File: src/rtl/sseg_pkg.sv
// Shared constants and types for the seven-segment scan driver and the
// game logic that feeds it. Patterns are active low, bit order a..g,dp = [7..0].
package sseg_pkg;

  // All cathodes released.
  localparam logic [7:0] SEG_OFF = 8'hFF;

  // Bit positions of each segment inside an 8-bit pattern.
  localparam int SEG_A  = 7;
  localparam int SEG_B  = 6;
  localparam int SEG_C  = 5;
  localparam int SEG_D  = 4;
  localparam int SEG_E  = 3;
  localparam int SEG_F  = 2;
  localparam int SEG_G  = 1;
  localparam int SEG_DP = 0;

  // Decimal glyphs (active low, dp off).
  localparam logic [7:0] GLYPH_0 = 8'b00000011;
  localparam logic [7:0] GLYPH_1 = 8'b10011111;
  localparam logic [7:0] GLYPH_2 = 8'b00100101;
  localparam logic [7:0] GLYPH_3 = 8'b00001101;
  localparam logic [7:0] GLYPH_4 = 8'b10011001;
  localparam logic [7:0] GLYPH_5 = 8'b01001001;
  localparam logic [7:0] GLYPH_6 = 8'b01000001;
  localparam logic [7:0] GLYPH_7 = 8'b00011111;
  localparam logic [7:0] GLYPH_8 = 8'b00000001;
  localparam logic [7:0] GLYPH_9 = 8'b00001001;

  // Board-cell encoding used by the game-state logic.
  typedef enum logic [1:0] {
    CELL_EMPTY    = 2'd0,
    CELL_OCCUPIED = 2'd1,
    CELL_FLASHING = 2'd2
  } cell_t;

  // Scan controller states.
  typedef enum logic [1:0] {
    ST_IDLE  = 2'd0,
    ST_BLANK = 2'd1,
    ST_DRIVE = 2'd2
  } scan_state_t;

  // Map a decimal value to its glyph; anything above 9 shows nothing.
  function automatic logic [7:0] digit_glyph(input logic [3:0] value);
    case (value)
      4'd0:    digit_glyph = GLYPH_0;
      4'd1:    digit_glyph = GLYPH_1;
      4'd2:    digit_glyph = GLYPH_2;
      4'd3:    digit_glyph = GLYPH_3;
      4'd4:    digit_glyph = GLYPH_4;
      4'd5:    digit_glyph = GLYPH_5;
      4'd6:    digit_glyph = GLYPH_6;
      4'd7:    digit_glyph = GLYPH_7;
      4'd8:    digit_glyph = GLYPH_8;
      4'd9:    digit_glyph = GLYPH_9;
      default: digit_glyph = SEG_OFF;
    endcase
  endfunction

endpackage

File: src/rtl/sseg_scan_mux_tick_gen.sv
// One-cycle enable pulse every DIV clock cycles. Used instead of a derived
// clock so everything downstream stays on the single system clock.
module tick_gen #(
  parameter int DIV = 10
) (
  input  logic clk,
  input  logic rst_n,
  output logic tick
);

  localparam int CW = (DIV > 1) ? $clog2(DIV) : 1;
  localparam logic [CW-1:0] LAST = CW'(DIV - 1);

  logic [CW-1:0] cnt;

  // Free-running modulo-DIV counter.
  always_ff @(posedge clk or negedge rst_n) begin
    if (!rst_n) begin
      cnt <= '0;
    end else if (cnt == LAST) begin
      cnt <= '0;
    end else begin
      cnt <= cnt + 1'b1;
    end
  end

  // Pulse on the final count; with DIV=1 this is high every cycle.
  assign tick = (cnt == LAST);

endmodule

File: src/rtl/sseg_scan_mux.sv
// Time-multiplexed driver for an N-digit active-low common-anode display.
// Each digit slot is a short dead time (BLANK) followed by DRIVE. The digit
// pattern and its mask bits are captured once at DRIVE start so a change from
// upstream never tears a digit mid-slot. Blink phase changes only at slot
// boundaries. Outputs are computed from next-state values and registered so
// they line up exactly with the state register.
module sseg_scan_mux
  import sseg_pkg::*;
#(
  parameter int NUM_DIGITS = 4,
  parameter int SCAN_DIV   = 2200,
  parameter int BLANK_CYC  = 16,
  parameter int BLINK_DIV  = 10000000,
  localparam int DW = (NUM_DIGITS > 1) ? $clog2(NUM_DIGITS) : 1
) (
  input  logic                    CLK,
  input  logic                    RST_N,
  input  logic                    en,
  input  logic [8*NUM_DIGITS-1:0] seg_data,
  input  logic [NUM_DIGITS-1:0]   blink_mask,
  input  logic [NUM_DIGITS-1:0]   blank_mask,
  output logic [NUM_DIGITS-1:0]   DISP_EN,
  output logic [7:0]              SEGMENTS,
  output logic [DW-1:0]           digit_idx,
  output logic                    frame_done,
  output logic                    blink_phase
);

  localparam int SW = (SCAN_DIV > 1) ? $clog2(SCAN_DIV) : 1;
  localparam logic [SW-1:0] LAST_SLOT   = SW'(SCAN_DIV - 1);
  localparam logic [SW-1:0] LAST_BLANK  = SW'((BLANK_CYC > 0) ? BLANK_CYC - 1 : 0);
  localparam logic [SW-1:0] DRIVE_FIRST = SW'(BLANK_CYC);
  localparam logic [DW-1:0] LAST_DIGIT  = DW'(NUM_DIGITS - 1);
  localparam scan_state_t   SLOT_ENTRY  = (BLANK_CYC > 0) ? ST_BLANK : ST_DRIVE;

  scan_state_t           state;
  scan_state_t           state_next;
  logic [SW-1:0]         slot_cnt;
  logic [SW-1:0]         slot_next;
  logic [DW-1:0]         digit_next;
  logic                  slot_start;
  logic                  drive_start;
  logic                  blink_tick;
  logic                  blink_pending;
  logic                  toggle_now;
  logic                  phase_next;
  logic [7:0]            pat_reg;
  logic                  blink_bit_reg;
  logic                  blank_bit_reg;
  logic [7:0]            pat_next;
  logic                  blink_bit_next;
  logic                  blank_bit_next;
  logic [7:0]            seg_next;
  logic [NUM_DIGITS-1:0] disp_next;
  logic                  frame_next;
  logic [7:0]            digit_pat [NUM_DIGITS];

  tick_gen #(
    .DIV (BLINK_DIV)
  ) u_blink_tick (
    .clk   (CLK),
    .rst_n (RST_N),
    .tick  (blink_tick)
  );

  // Split the flat pattern bus into one byte per digit.
  for (genvar gi = 0; gi < NUM_DIGITS; gi++) begin : g_unpack
    assign digit_pat[gi] = seg_data[8*gi +: 8];
  end

  // Next scan position: which state, slot cycle and digit the next cycle is.
  always_comb begin
    state_next = state;
    slot_next  = slot_cnt;
    digit_next = digit_idx;
    slot_start = 1'b0;
    if (!en) begin
      state_next = ST_IDLE;
      slot_next  = '0;
      digit_next = '0;
    end else begin
      case (state)
        ST_IDLE: begin
          state_next = SLOT_ENTRY;
          slot_next  = '0;
          digit_next = '0;
          slot_start = 1'b1;
        end
        ST_BLANK: begin
          slot_next = slot_cnt + 1'b1;
          if (slot_cnt == LAST_BLANK) begin
            state_next = ST_DRIVE;
          end
        end
        ST_DRIVE: begin
          if (slot_cnt == LAST_SLOT) begin
            state_next = SLOT_ENTRY;
            slot_next  = '0;
            digit_next = (digit_idx == LAST_DIGIT) ? '0 : digit_idx + 1'b1;
            slot_start = 1'b1;
          end else begin
            slot_next = slot_cnt + 1'b1;
          end
        end
        default: begin
          state_next = ST_IDLE;
          slot_next  = '0;
          digit_next = '0;
        end
      endcase
    end
  end

  // Capture point, blink phase and the output values for the next cycle.
  always_comb begin
    drive_start    = (state_next == ST_DRIVE) && (slot_next == DRIVE_FIRST);
    toggle_now     = slot_start && (blink_pending || blink_tick);
    phase_next     = blink_phase ^ toggle_now;
    pat_next       = drive_start ? digit_pat[digit_next]  : pat_reg;
    blink_bit_next = drive_start ? blink_mask[digit_next] : blink_bit_reg;
    blank_bit_next = drive_start ? blank_mask[digit_next] : blank_bit_reg;
    seg_next       = SEG_OFF;
    if ((state_next == ST_DRIVE) && !blank_bit_next && !(blink_bit_next && phase_next)) begin
      seg_next = pat_next;
    end
    frame_next = (state_next == ST_DRIVE) && (digit_next == LAST_DIGIT) &&
                 (slot_next == LAST_SLOT);
  end

  // Anode enables: only the active digit is pulled low, and only in DRIVE.
  for (genvar gi = 0; gi < NUM_DIGITS; gi++) begin : g_anode
    assign disp_next[gi] = !((state_next == ST_DRIVE) && (digit_next == DW'(gi)));
  end

  // Scan state, latched digit data, blink phase and registered outputs.
  always_ff @(posedge CLK or negedge RST_N) begin
    if (!RST_N) begin
      state         <= ST_IDLE;
      slot_cnt      <= '0;
      digit_idx     <= '0;
      blink_phase   <= 1'b0;
      blink_pending <= 1'b0;
      pat_reg       <= SEG_OFF;
      blink_bit_reg <= 1'b0;
      blank_bit_reg <= 1'b0;
      DISP_EN       <= '1;
      SEGMENTS      <= SEG_OFF;
      frame_done    <= 1'b0;
    end else begin
      state         <= state_next;
      slot_cnt      <= slot_next;
      digit_idx     <= digit_next;
      blink_phase   <= phase_next;
      pat_reg       <= pat_next;
      blink_bit_reg <= blink_bit_next;
      blank_bit_reg <= blank_bit_next;
      if (toggle_now) begin
        blink_pending <= 1'b0;
      end else if (blink_tick) begin
        blink_pending <= 1'b1;
      end
      DISP_EN    <= disp_next;
      SEGMENTS   <= seg_next;
      frame_done <= frame_next;
    end
  end

endmodule

File: config.mk
export PLATFORM = ihp-sg13g2
export DESIGN_NAME = sseg_scan_mux
export DESIGN_NICKNAME = d
export VERILOG_FILES = /design/src/rtl/sseg_pkg.sv /design/src/rtl/sseg_scan_mux_tick_gen.sv /design/src/rtl/sseg_scan_mux.sv
export SDC_FILE = /design/constraint.sdc
export NUM_CORES = 1
export LEC_CHECK = 0
export BUFFER_PORTS_ARGS = -buffer_cell sg13g2_buf_2
export CAP_MARGIN = 10
export CORE_ASPECT_RATIO = 0.9
export CORE_MARGIN = 20
export CORE_UTILIZATION = 45
export DETAILED_ROUTE_END_ITERATION = 6
export GPL_TIMING_DRIVEN = 0
export PLACE_DENSITY = 0.74
export SKIP_LAST_GASP = 1
export SLEW_MARGIN = 30
export SYNTH_ARGS = -nofsm -noshare
export SYNTH_HDL_FRONTEND = slang
export SYNTH_SLANG_ARGS = --single-unit
File: constraint.sdc
create_clock -name CLK -period 2.2 [get_ports CLK]
set_clock_uncertainty 0.2 [all_clocks]
set_input_delay 0.11 -clock CLK [delete_from_list [all_inputs] [get_ports CLK]]
set_output_delay 0.11 -clock CLK [all_outputs]
set_load 0.02 [all_outputs]
# Word level (Yosys, flattened, before mapping)
# Index checks and enable logic that the tools add are counted.
[totals]
ff_bits = 65
in_bits = 43
output_inout_bits = 16
wordCells = 79
[op_classes]
addsub = 3
order_cmp = 2
n_eq_ne = 12
n_mux = 28
n_bitwise = 2
n_reduce_logical = 20
[op_table]
columns = ["op", "n"]
rows = [
  ["2-to-1 mux 8 bit", 4],
  ["adder 24 x 1 -> 24 bit (second input constant)", 1],
  ["equality test 12 bit (second input constant)", 2],
  ["equality test 24 bit (second input constant)", 1],
  ["2-to-1 mux 12 bit", 2],
  ["2-to-1 mux 24 bit", 1],
  ["case mux 12 bit (2 select lines)", 1],
  ["binary-select mux 8 bit (select 2 bit)", 1],
  ["adder 12 x 1 -> 12 bit (second input constant)", 1],
  ["equality test 12 x 4 -> 1 bit (second input constant)", 1],
  ["equality test 12 x 5 -> 1 bit (second input constant)", 1],
  ["2-to-1 mux 2 bit", 6],
  ["equality test 2 bit (second input constant)", 5],
  ["logical AND 1 bit", 10],
  ["2-to-1 mux 1 bit", 8],
  ["logical NOT 1 bit", 6],
  ["case mux 2 bit (3 select lines)", 1],
  ["binary-select mux 1 bit (select 2 bit)", 2],
  ["equality test 2 x 1 -> 1 bit (second input constant)", 2],
  ["logical NOT 2 bit", 2],
  ["case mux 2 bit (2 select lines)", 1],
  ["greater-or-equal comparator 3 bit (second input constant)", 1],
  ["less-than comparator 2 x 3 -> 1 bit (second input constant)", 1],
  ["inverter 2 -> 3 bit", 1],
  ["5 further kinds", 5],
]

# Logic depth before layout (Yosys ltp)
# Gate-level depths: netlist of run 1.
[depth]
depth_word = 12
depth_mapped = 10
mapped_depth_nobuf = 8

# By module
# A second synthesis of run 1 with hierarchy kept.
[unflattened]
hier_cells = 322
hier_area_um2 = 6116.3
[modules_own_cells]
columns = ["mod", "instances", "cells_each", "area_per_inst_um2", "seq_area_each_um2"]
rows = [
  ["sseg_scan_mux", 1, 217, 4055.2, 2008.5],
  ["tick_gen", 1, 105, 2061.2, 1175.7],
]

# Worst setup path after synthesis of run 1
# No wires, ideal clock.
[synth_timing]
kind = "register -> register"
startpoint = "reg slot_cnt[0]"
endpoint = "reg SEGMENTS[0]"
setup_ns = 0.118
t_arrival_ns = 1.557
t_required_ns = 1.882
slack_ns = 0.325
stages_incl_launch_ff = 10
path_buffers = 1
synth_period_minus_slack_ns = 1.875
cell_sequence = "dfrbpq_1 nor2b_2 nand4_1 o21ai_1 nand3_1 buf_4 a221oi_1 nand3b_1 o21ai_1 and2_1"
[synth_between]
elab_chain_cells = 11
word_cells_on_any_way = 38
classes_between = "add/sub: 1; eq/ne: 4; mux: 24; bitwise: 2; reduce/logical: 7"
[synth_lines]
columns = ["element", "line", "rtl"]
rows = [
  ["start, declared", "sseg_scan_mux.sv:38", "logic [SW-1:0] slot_cnt;"],
  ["start signal, assigned", "sseg_scan_mux.sv:151", "slot_cnt <= slot_next;"],
  ["adder 12 x 1 -> 12 bit, or another cell as far along", "sseg_scan_mux.sv:90, sseg_scan_mux.sv:102", ""],
  ["2-to-1 mux 12 bit, or another cell as far along", "sseg_scan_mux.sv:96", "if (slot_cnt == LAST_SLOT) begin"],
  ["case mux 12 bit (2 select lines), or another cell as far along", "sseg_scan_mux.sv:82", "case (state)"],
  ["2-to-1 mux 12 bit / 2-to-1 mux 2 bit (equally long branches)", "sseg_scan_mux.sv:77", "if (!en) begin"],
  ["equality test 12 x 5 -> 1 bit, or another cell as far along", "sseg_scan_mux.sv:116", "drive_start = (state_next == ST_DRIVE) && (slot_next == DRIVE_FIRST);"],
  ["logical AND 1 bit, or another cell as far along", "sseg_scan_mux.sv:116", ""],
  ["2-to-1 mux 1 bit, on equally long branches", "sseg_scan_mux.sv:121, sseg_scan_mux.sv:120", ""],
  ["logical NOT 1 bit / logical AND 1 bit (equally long branches)", "sseg_scan_mux.sv:123", "if ((state_next == ST_DRIVE) && !blank_bit_next && !(blink_bit_next && phase_next)) begin"],
  ["logical AND 1 bit / logical NOT 1 bit (equally long branches)", "sseg_scan_mux.sv:123", ""],
  ["logical AND 1 bit", "sseg_scan_mux.sv:123", ""],
  ["2-to-1 mux 8 bit *", "sseg_scan_mux.sv:123", ""],
  ["end signal, assigned", "sseg_scan_mux.sv:163", "SEGMENTS <= seg_next;"],
  ["end, declared", "sseg_scan_mux.sv:23", "output logic [7:0] SEGMENTS,"],
]
# Every way passes the cells marked *; elsewhere a longest branch is shown, timed or not. The select of a mux whose other input is x is not followed.
# A chain may end at the register's enable or synchronous reset.

# Final worst setup path of run 1
[layout_timing]
startpoint = "reg slot_cnt[0]"
endpoint = "reg SEGMENTS[3]"
# Same word-level chain as after synthesis.

==> flow_summary.yaml, run 1 <==
die:
  die_y_um: 152
  core_mm2: 0.0131
  die_w_um: 164
  tap_cells: 0
  die_area_mm2: 0.0250
  ioPinCount: 59
  initial_utilization_pct: 47.9
  rows: 28
timing:
  setup_viol: 0
  fin_ws_ps: 133
  relSlewSlack_pct: 87.1
  fin_crit_ps: 2070
  drv_slew: 0
  finalHoldViolations: 0
  tightest_slew_ps: 323
  rsz0062_at_grt: "yes"
  min_period_over_period_pct: 93.9
  drv_fanout: 1
  fmax_ghz: 0.484
place:
  dp_slack_ps: -330
  gp_congestion: 0.574
  dpl.cell_count: 450
  io_buffers: 57
  hpwl_um: 9070
power_and_ir_drop:
  finalPower_uw: 2630
  power_density_mw_per_mm2: 321
  cellLeakagePower_uw: 0.366
  ir_worst_vdd_mv: 8.81
grt:
  use_metal4_pct: 0.212
  grt-ovfl-total: 0
  grtUsagemetal2_pct: 19.4
  metal3_usage_pct: 12.2
  busiest_layer: "Metal2"
  grt_use_total_pct: 7.78
  grt_max_degree: 17
  antenna_found_initial: 0
  grt_pass1_wl_um: 21800
  grt_pass1_vias: 3280
critical_path:
  cp-end-kind: "flip-flop"
  slowest_delay_ps: 220
  crit_chain: "nor2b_2 > nand4_1 > o21ai_1 > nand3_1 > buf_4 > buf_2 > a221oi_1 > nand3b_1 > o21ai_1 > buf_8 > and2_1"
  start_kind: "flip-flop"
  critPathArrivalTime_ps: 2080
  cpMostUsedCell: "o21ai_1"
  crit_path_max_fanout: 8
  cp_slowest_cell: "dfrbpq_2"
  critical_path_required_ps: 2220
  worstSetupPathType: "reg2reg"
synth:
  synth_cell_types: 30
  yosys_register_bits: 65
  syn_area_per_cell_um2: 16.8
  yosysSeqAreaShare_pct: 50.8
  syn_nets: 417
  ys_warn_count: 1
  netlist_instances: 374
  synth_area_mm2: 0.00627
clock_network:
  clkLatencyLatePin_ps: 330
  cts_htree_levels: 4
  cts.sinks: 65
  cts_inserted_buffers: 17
  cts_buffer_depth: 2
  cts_tree: "built"
  path_clk_slew_ps: 30
  cts_root_buffer: "buf_4"
finish:
  finalNetCount: 567
  insertedDiodeCount: 0
  final_cell_mix: "dfrbpq_1, buf_2, inv_1"
  final_common_cell: "dfrbpq_1"
  drive_above_1_share_pct: 17.9
  largest_register_ffs: 24
  top_register: "u_blink_tick.cnt"
  final_cells: 537
  syn2layout_area_growth_pct: 30.7
  top_regs: "u_blink_tick.cnt x24, slot_cnt x12"
run:
  drv_cap: 0
routing:
  drt_iter0_drc: 211
  drtPass1Iterations: 4
  via_count: 3288
  vias_per_cell: 6.12
  route.detailed.drc: 0
  detail-route-antenna-nets: 0
  wl_um: 14100
  wl_per_cell_um: 26.3
hold_path:
  min-delay-path-class: "reg2reg"
status:
  status: "finished with violations"
  violations: "max-fanout violations"
## cell families after synthesis
kind of cell,Yosys count,share of synthesized area (%)
simple gates,163,23.5
flops,65,50.8
compound gates,63,10.5
buf+inv,39,4.37
xor+xnor,32,7.40
mux,12,3.47
## report_power, final
group	switching (uW)	internal, uW
sequential	1.88	1590
clock	356	568
combinational	45.3	71.7
total	403	2230
## critical path, delay by kind of cell, from the launching register on
family                 cells  cell delay [ps]
AND/OR/NAND/NOR            5              670
flip-flops                 1              220
buffers and inverters      3              370
AO/OA/AOI/OAI              3              470
## synth_stat cells
master / count / area share, %
dfrbpq_1: 65 / 51
nor2_1: 33 / 3.8
inv_1: 29 / 2.5
and2_1: 27 / 3.9
xnor2_1: 23 / 5.3
nand2_1: 22 / 2.5
nand3_1: 19 / 2.7
a21oi_1: 18 / 2.6
o21ai_1: 18 / 2.6
a21o_1: 13 / 2.6
mux2_1: 12 / 3.5
a22oi_1: 10 / 1.7
nand4_1: 10 / 1.7
nor2b_1: 9 / 1.3
nor3_1: 9 / 1.3
xor2_1: 9 / 2.1
nand2b_1: 7 / 1.0
buf_4: 6 / 1.4
or2_1: 6 / 0.87
nor4_1: 5 / 0.87
a221oi_1: 4 / 0.93
and4_1: 4 / 0.93
buf_1: 4 / 0.46
or4_1: 3 / 0.69
nand3b_1: 2 / 0.40
nor2b_2: 2 / 0.40
or3_1: 2 / 0.40
and3_1: 1 / 0.20
and3_2: 1 / 0.20
nor2_2: 1 / 0.17
## worst paths after layout
path,from,endpoint,slack [ps],cells after the start
worst max register to register,slot_cnt[0],SEGMENTS[3],130,11
max in group asynchronous,RST_N,pat_reg[3],900,5
worst min-delay path,u_blink_tick.cnt[6],u_blink_tick.cnt[6],80,1
worst min register to register,u_blink_tick.cnt[6],u_blink_tick.cnt[6],80,1
worst max-delay path,slot_cnt[0],SEGMENTS[3],130,11
min in group asynchronous,RST_N,u_blink_tick.cnt[17],280,3
## metrics by stage
| stage | utilization, % | hold WS, ps | area (um2) | setup TNS (ps) |
|---|---|---|---|---|
| after floorplan | - | 7.01 | 6270 | 0 |
| after global placement | 51.8 | 70.5 | 6790 | -888 |
| after detailed placement | 52.9 | 76.6 | 6930 | -2590 |
| after CTS | 61.4 | 56.2 | 8050 | 0 |
| after global routing | 62.6 | 95.4 | 8200 | -23.4 |
| final | 62.6 | 81.1 | 8200 | 0 |
## per-layer routing
metal	up-vias	routed length, um
Metal4	0	1200
Metal5	-	0
Metal2	1477	6770
Metal1	1647	-
Metal3	164	6160
## cell type report
class,instances,area (um2)
multi-input cells,270,2840
repair buffers,131,1430
inverters,29,158
clock inverters,15,81.6
plain buffers,10,116
fillers,641,4900
flip-flops and latches,65,3190
clock buffers,17,392
## what timing repair did
item	in CTS	in global routing
setup endpoints to repair	8	16
cloned	0	0
endpoints found under the hold margin	28	2
hold buffers	38	1
setup buffers	2	15
pin swaps	2	6
gates resized for setup	0	10
Power figures use the tool's default switching activity.
==> run 2: changes to the inputs <==
clock period = 2 ns   (was 2.2 ns; I/O delays follow)
==> run 2 against run 1 <==
Against the previous run:
- the run ends with max-fanout violations, negative setup slack unresolved
- sequential power up 10%
- critical endpoint is now SEGMENTS[1]
- non-clock buffer count up 31
- register-to-register slack worse by 200 ps
- flip-flop and latch count unchanged
- core utilization up 2.4 points
- die area unchanged
- first-iteration DRC count down 3.3%
- total power up 10%
==> flow_summary.yaml, run 2 (synthesized netlist as in run 1, its figures left out) <==
timing:
  fmax_ghz: 0.485
  rsz0062_at_grt: "yes"
  drv_fanout: 1
  fin_crit_ps: 2060
  drv_slew: 0
  fin_ws_ps: -63.7
  finalHoldViolations: 0
  tightest_slew_ps: 330
  relSlewSlack_pct: 86.9
  setup_viol: 8
  min_period_over_period_pct: 103
die:
  core_mm2: 0.0131
  rows: 28
  die_y_um: 152
  die_w_um: 164
  die_area_mm2: 0.0250
  initial_utilization_pct: 47.9
  tap_cells: 0
  ioPinCount: 59
routing:
  detail-route-antenna-nets: 0
  route.detailed.drc: 0
  top_layer_used: "Metal5"
  wl_metal2_um: 7430
  wl_per_cell_um: 25.9
  vias_per_cell: 6.05
  metal3_wirelength_um: 6320
  drtPass1Iterations: 4
  wl_metal4_um: 932
  wl_um: 14700
  via_count: 3437
  drt_iter0_drc: 204
critical_path:
  ff2ff_setup_slack_ps: -60
  cp-end-kind: "flip-flop"
  reg2reg_to: "SEGMENTS[1]"
  worstSetupPathType: "reg2reg"
  r2r_cells: 12
  start_kind: "flip-flop"
  critPathArrivalTime_ps: 2080
  startpoint: "state[0]"
  critical_path_required_ps: 2010
  reg2reg_from: "state[0]"
  crit_path_max_fanout: 8
  crit_end: "SEGMENTS[1]"
grt:
  grt_max_degree: 17
  antenna_found_initial: 0
  grt_use_total_pct: 8.00
  grt-ovfl-total: 0
  grt_pass1_vias: 3406
  grt_pass1_wl_um: 22500
finish:
  finalNetCount: 598
  insertedDiodeCount: 0
  drive_above_1_share_pct: 20.6
  seqCellArea_mm2: 0.00320
  largest_register_ffs: 24
  final_util_pct: 65.0
  multiInputGateArea_mm2: 0.00288
  final_cell_mix: "buf_2, dfrbpq_1, buf_1"
  top_register: "u_blink_tick.cnt"
  top_regs: "u_blink_tick.cnt x24, slot_cnt x12"
  final_common_cell: "buf_2"
  syn2layout_area_growth_pct: 35.8
  fill_cells: 614
clock_network:
  cts_inserted_buffers: 17
  cts_tree: "built"
  path_clk_slew_ps: 30
  clkLatencyLatePin_ps: 330
  cts_buffer_depth: 2
  cts_root_buffer: "buf_4"
  cts_htree_levels: 4
  cts.sinks: 65
power_and_ir_drop:
  ir_worst_vdd_mv: 5.36
  power_density_mw_per_mm2: 341
  cellLeakagePower_uw: 0.352
  finalPower_uw: 2900
place:
  gp_congestion: 0.574
  io_buffers: 57
  dp_slack_ps: -530
  hpwl_um: 9070
hold_path:
  min-delay-path-class: "in2reg"
status:
  status: "finished with violations"
  violations: "max-fanout violations, negative setup slack"
run:
  drv_cap: 0
-- run 2: changes by cell type in the layout (fill, tap and decap cells not counted), moves of 3 or more --
| cell | delta |
|---|---|
| buf_1 | +24 |
| buf_2 | +4 |
| nor3_1 | -4 |
| nor3_2 | +4 |
| buf_4 | +3 |
| dfrbpq_1 | -3 |
| dfrbpq_2 | +3 |
| nor2_1 | -3 |
| nor2_2 | +3 |
-- run 2: stage by stage --
step	instance area, um2	setup TNS [ps]	std cells	hold WS, ps
final	8520	-408	568	26.8
after global routing	8520	-1830	568	14.2
after CTS	8260	0	547	27.2
after detailed placement	6930	-4640	450	76.6
after global placement	6790	-2490	431	70.5
after floorplan	6270	0	374	-2.99
-- run 2: timing repair --
action	CTS	global route
pin swaps	11	27
resized for setup	12	22
setup buffers	28	24
endpoints found under the hold margin	27	4
hold buffers	37	2
endpoints found under the setup margin	19	22
-- run 2: power by group --
part           internal, uW  switching (uW)
logic                  80.9            52.1
registers              1750            1.24
clock network           625             394
total                  2450             447
-- run 2: per-layer routing --
| layer | global-route usage, % | vias up |
|---|---|---|
| Metal1 | - | 1710 |
| Metal5 | 0 | - |
| Metal3 | 12.6 | 150 |
| Metal2 | 19.7 | 1573 |
| Metal4 | 0.372 | 4 |
-- run 2: final cells by class --
type	instances	area share (%)
Sequential cell	65	37.5
Clock buffer	17	4.60
Multi-Input combinational cell	270	33.9
Clock inverter	15	0.958
Timing Repair Buffer	162	19.8
Buffer	10	1.38
Inverter	29	1.85
-- run 2: how the worst min path moves through the flow --
stage	startpoint	to	slack [ps]	cells past startpoint
2_1_floorplan	RST_N	DISP_EN[0]	-3	0
3_3_place_gp	u_blink_tick.cnt[6]	u_blink_tick.cnt[6]	70	1
3_5_place_dp	u_blink_tick.cnt[6]	u_blink_tick.cnt[6]	80	1
4_1_cts	blank_mask[0]	SEGMENTS[7]	30	6
5_1_grt	blank_mask[0]	SEGMENTS[6]	10	6
6_report	blank_mask[0]	SEGMENTS[5]	30	6
-- run 2: critical path, cell delays in order, from the launching register on --
cell and delay [ps]:
dfrbpq_1 170, buf_4 80, buf_4 100, nor2b_2 140, o21ai_1 130, inv_1 80, nand4_1 180, or4_1 270
buf_1 110, nand3b_1 120, o21ai_1 150, buf_8 120, and2_1 90
==> run 3: changes to the inputs <==
PLACE_DENSITY = unset   (was 0.74)
PLACE_DENSITY_LB_ADDON = 0.2   (was unset)
==> run 3 against run 2 <==
Against the previous run:
- the flow finishes with violations (max-fanout violations)
- sequential power barely moved
- cell area shrank 2.3%
- die area did not move
- global-route usage is 0.75 points lower
- critical endpoint is now blank_bit_reg
- routed wire length is 8.7% lower
- combinational power fell by 5%
- cell count is 4.0% lower
- setup slack better by 76 ps
- hold slack worse by 18 ps
- core utilization fell by 1.5 points
==> flow_summary.yaml, run 3 (synthesized netlist as in run 1, its figures left out) <==
status:
  status: "finished with violations"
  violations: "max-fanout violations"
finish:
  largest_register_ffs: 24
  drive_above_1_share_pct: 20.9
  final_cells: 545
  seqCellArea_mm2: 0.00319
  final_cell_mix: "buf_2, dfrbpq_1, inv_1"
  final_common_cell: "buf_2"
  insertedDiodeCount: 0
  finalNetCount: 575
  syn2layout_area_growth_pct: 32.7
  top_register: "u_blink_tick.cnt"
  multiInputGateArea_mm2: 0.00286
  fill_cells: 651
  top_regs: "u_blink_tick.cnt x24, slot_cnt x12"
routing:
  route.detailed.drc: 0
  drtPass1Iterations: 4
  wl_um: 13400
  detail-route-antenna-nets: 0
  via_count: 3198
  vias_per_cell: 5.87
  drt_iter0_drc: 132
  wl_per_cell_um: 24.6
clock_network:
  cts_buffer_depth: 2
  cts_tree: "built"
  clkLatencyLatePin_ps: 330
  cts.sinks: 65
  cts_htree_levels: 4
  path_clk_slew_ps: 30
  cts_inserted_buffers: 17
  cts_root_buffer: "buf_4"
grt:
  grt-ovfl-total: 0
  antenna_found_initial: 0
  grt_pass1_vias: 3300
  grt_pass1_wl_um: 20700
  grt_use_total_pct: 7.25
  grt_max_degree: 17
power_and_ir_drop:
  seqPwrFrac_pct: 60.6
  ir_worst_vdd_mv: 10.2
  cellLeakagePower_uw: 0.359
  power_density_mw_per_mm2: 347
  pwr-share-clk_pct: 35.1
  p_int_uw: 2450
  swShare_pct: 15.2
  p_sw_uw: 439
  finalPower_uw: 2890
  pwr-share-comb_pct: 4.4
place:
  gp_congestion: 0.545
  io_buffers: 57
  dpl.cell_count: 450
  hpwl_um: 9090
critical_path:
  reg2reg_from: "state[0]"
  cp-end-kind: "flip-flop"
  crit_chain: "buf_4 > buf_4 > nor2b_2 > buf_1 > and2_1 > o21ai_1 > a21oi_2 > buf_4 > buf_4 > nand2_1 > nand3b_1 > buf_1 > buf_1 > buf_1 > buf_1 > and2_1"
  startpoint: "state[0]"
  critPathArrivalTime_ps: 2000
  worstSetupPathType: "reg2reg"
  start_kind: "flip-flop"
  slowest_delay_ps: 170
  critical_path_required_ps: 2010
  crit_path_max_fanout: 8
  cp_slowest_cell: "dfrbpq_1"
  cpMostUsedCell: "buf_1"
die:
  tap_cells: 0
  rows: 28
  die_w_um: 164
  die_y_um: 152
  core_mm2: 0.0131
  die_area_mm2: 0.0250
  initial_utilization_pct: 47.9
  ioPinCount: 59
timing:
  fmax_ghz: 0.503
  drv_fanout: 1
  tightest_slew_ps: 349
  finalHoldViolations: 0
  drv_slew: 0
  fin_crit_ps: 1990
  relSlewSlack_pct: 86.1
  rsz0062_at_grt: "yes"
  setup_viol: 0
  min_period_over_period_pct: 99.4
hold_path:
  min-delay-path-class: "in2reg"
  min_from: "blank_mask[2]"
run:
  drv_cap: 0
==> run 3: cell count changes in the layout (fill, tap and decap cells not counted), sizes merged <==
cell | previous run | this run
buf | 152 | 131
dlygate4sd3 | 37 | 35
==> run 3: worst max-delay path, delay by kind of cell (launching register included) <==
family | cells | cell delay, ps
buffers and inverters | 9 | 860
AND/OR/NAND/NOR | 5 | 450
AO/OA/AOI/OAI | 2 | 200
flip-flops | 1 | 170
==> run 3: repair_timing <==
item / 4_1_cts / 5_1_grt
gates resized for setup: 9 / 22
hold endpoints to repair: 22 / 0
setup endpoints to repair: 12 / 20
pin swaps: 5 / 19
setup buffers: 16 / 12
hold buffers: 35 / 0
==> run 3: layout make-up <==
type | count | share of cell area, %
Buffer | 10 | 1.42
Clock buffer | 17 | 4.71
Clock inverter | 15 | 0.981
Inverter | 29 | 1.90
Multi-Input combinational cell | 270 | 34.4
Sequential cell | 65 | 38.4
Timing Repair Buffer | 139 | 18.2
==> run 3: per-stage QoR <==
stage | TNS, ps | utilization [%] | setup slack [ps] | area (um2) | hold slack (ps)
after detailed placement | -4150 | 52.9 | -526 | 6930 | 80.5
after global placement | -2590 | 51.8 | -333 | 6790 | 70.4
after global routing | -332 | 63.5 | -45.4 | 8330 | -0.211
after CTS | -1.49 | 62.0 | -1.49 | 8130 | 10.4
after floorplan | 0 | - | 125 | 6270 | -2.99
final | 0 | 63.5 | 12.7 | 8330 | 8.83
==> run 3: per-layer routing <==
metal	vias up	wire length, um	global-route usage, %
Metal2	1479	7480	17.8
Metal1	1661	-	-
Metal4	0	355	0.478
Metal5	-	0	0
Metal3	58	5590	11.4
==> run 3: final timing paths <==
path	end	depth (start not counted)	slack, ps
worst max-delay path	blank_bit_reg	16	10
worst min-delay path	SEGMENTS[2]	6	9
worst max register to register	blank_bit_reg	16	10
worst min register to register	u_blink_tick.cnt[6]	1	80
max in group asynchronous	SEGMENTS[2]	4	1120
min in group asynchronous	blank_bit_reg	3	110
==> run 3: power groups by stage <==
| stage | logic, uW | clock network [uW] | registers (uW) |
|---|---|---|---|
| finish | 126 | 1010 | 1750 |
| global route | 134 | 1090 | 1750 |
| CTS | 119 | 1030 | 1750 |
| detailed placement | 76.8 | 0 | 1770 |
| global placement | 69.4 | 0 | 1770 |
| floorplan | 23.7 | 0 | 1770 |
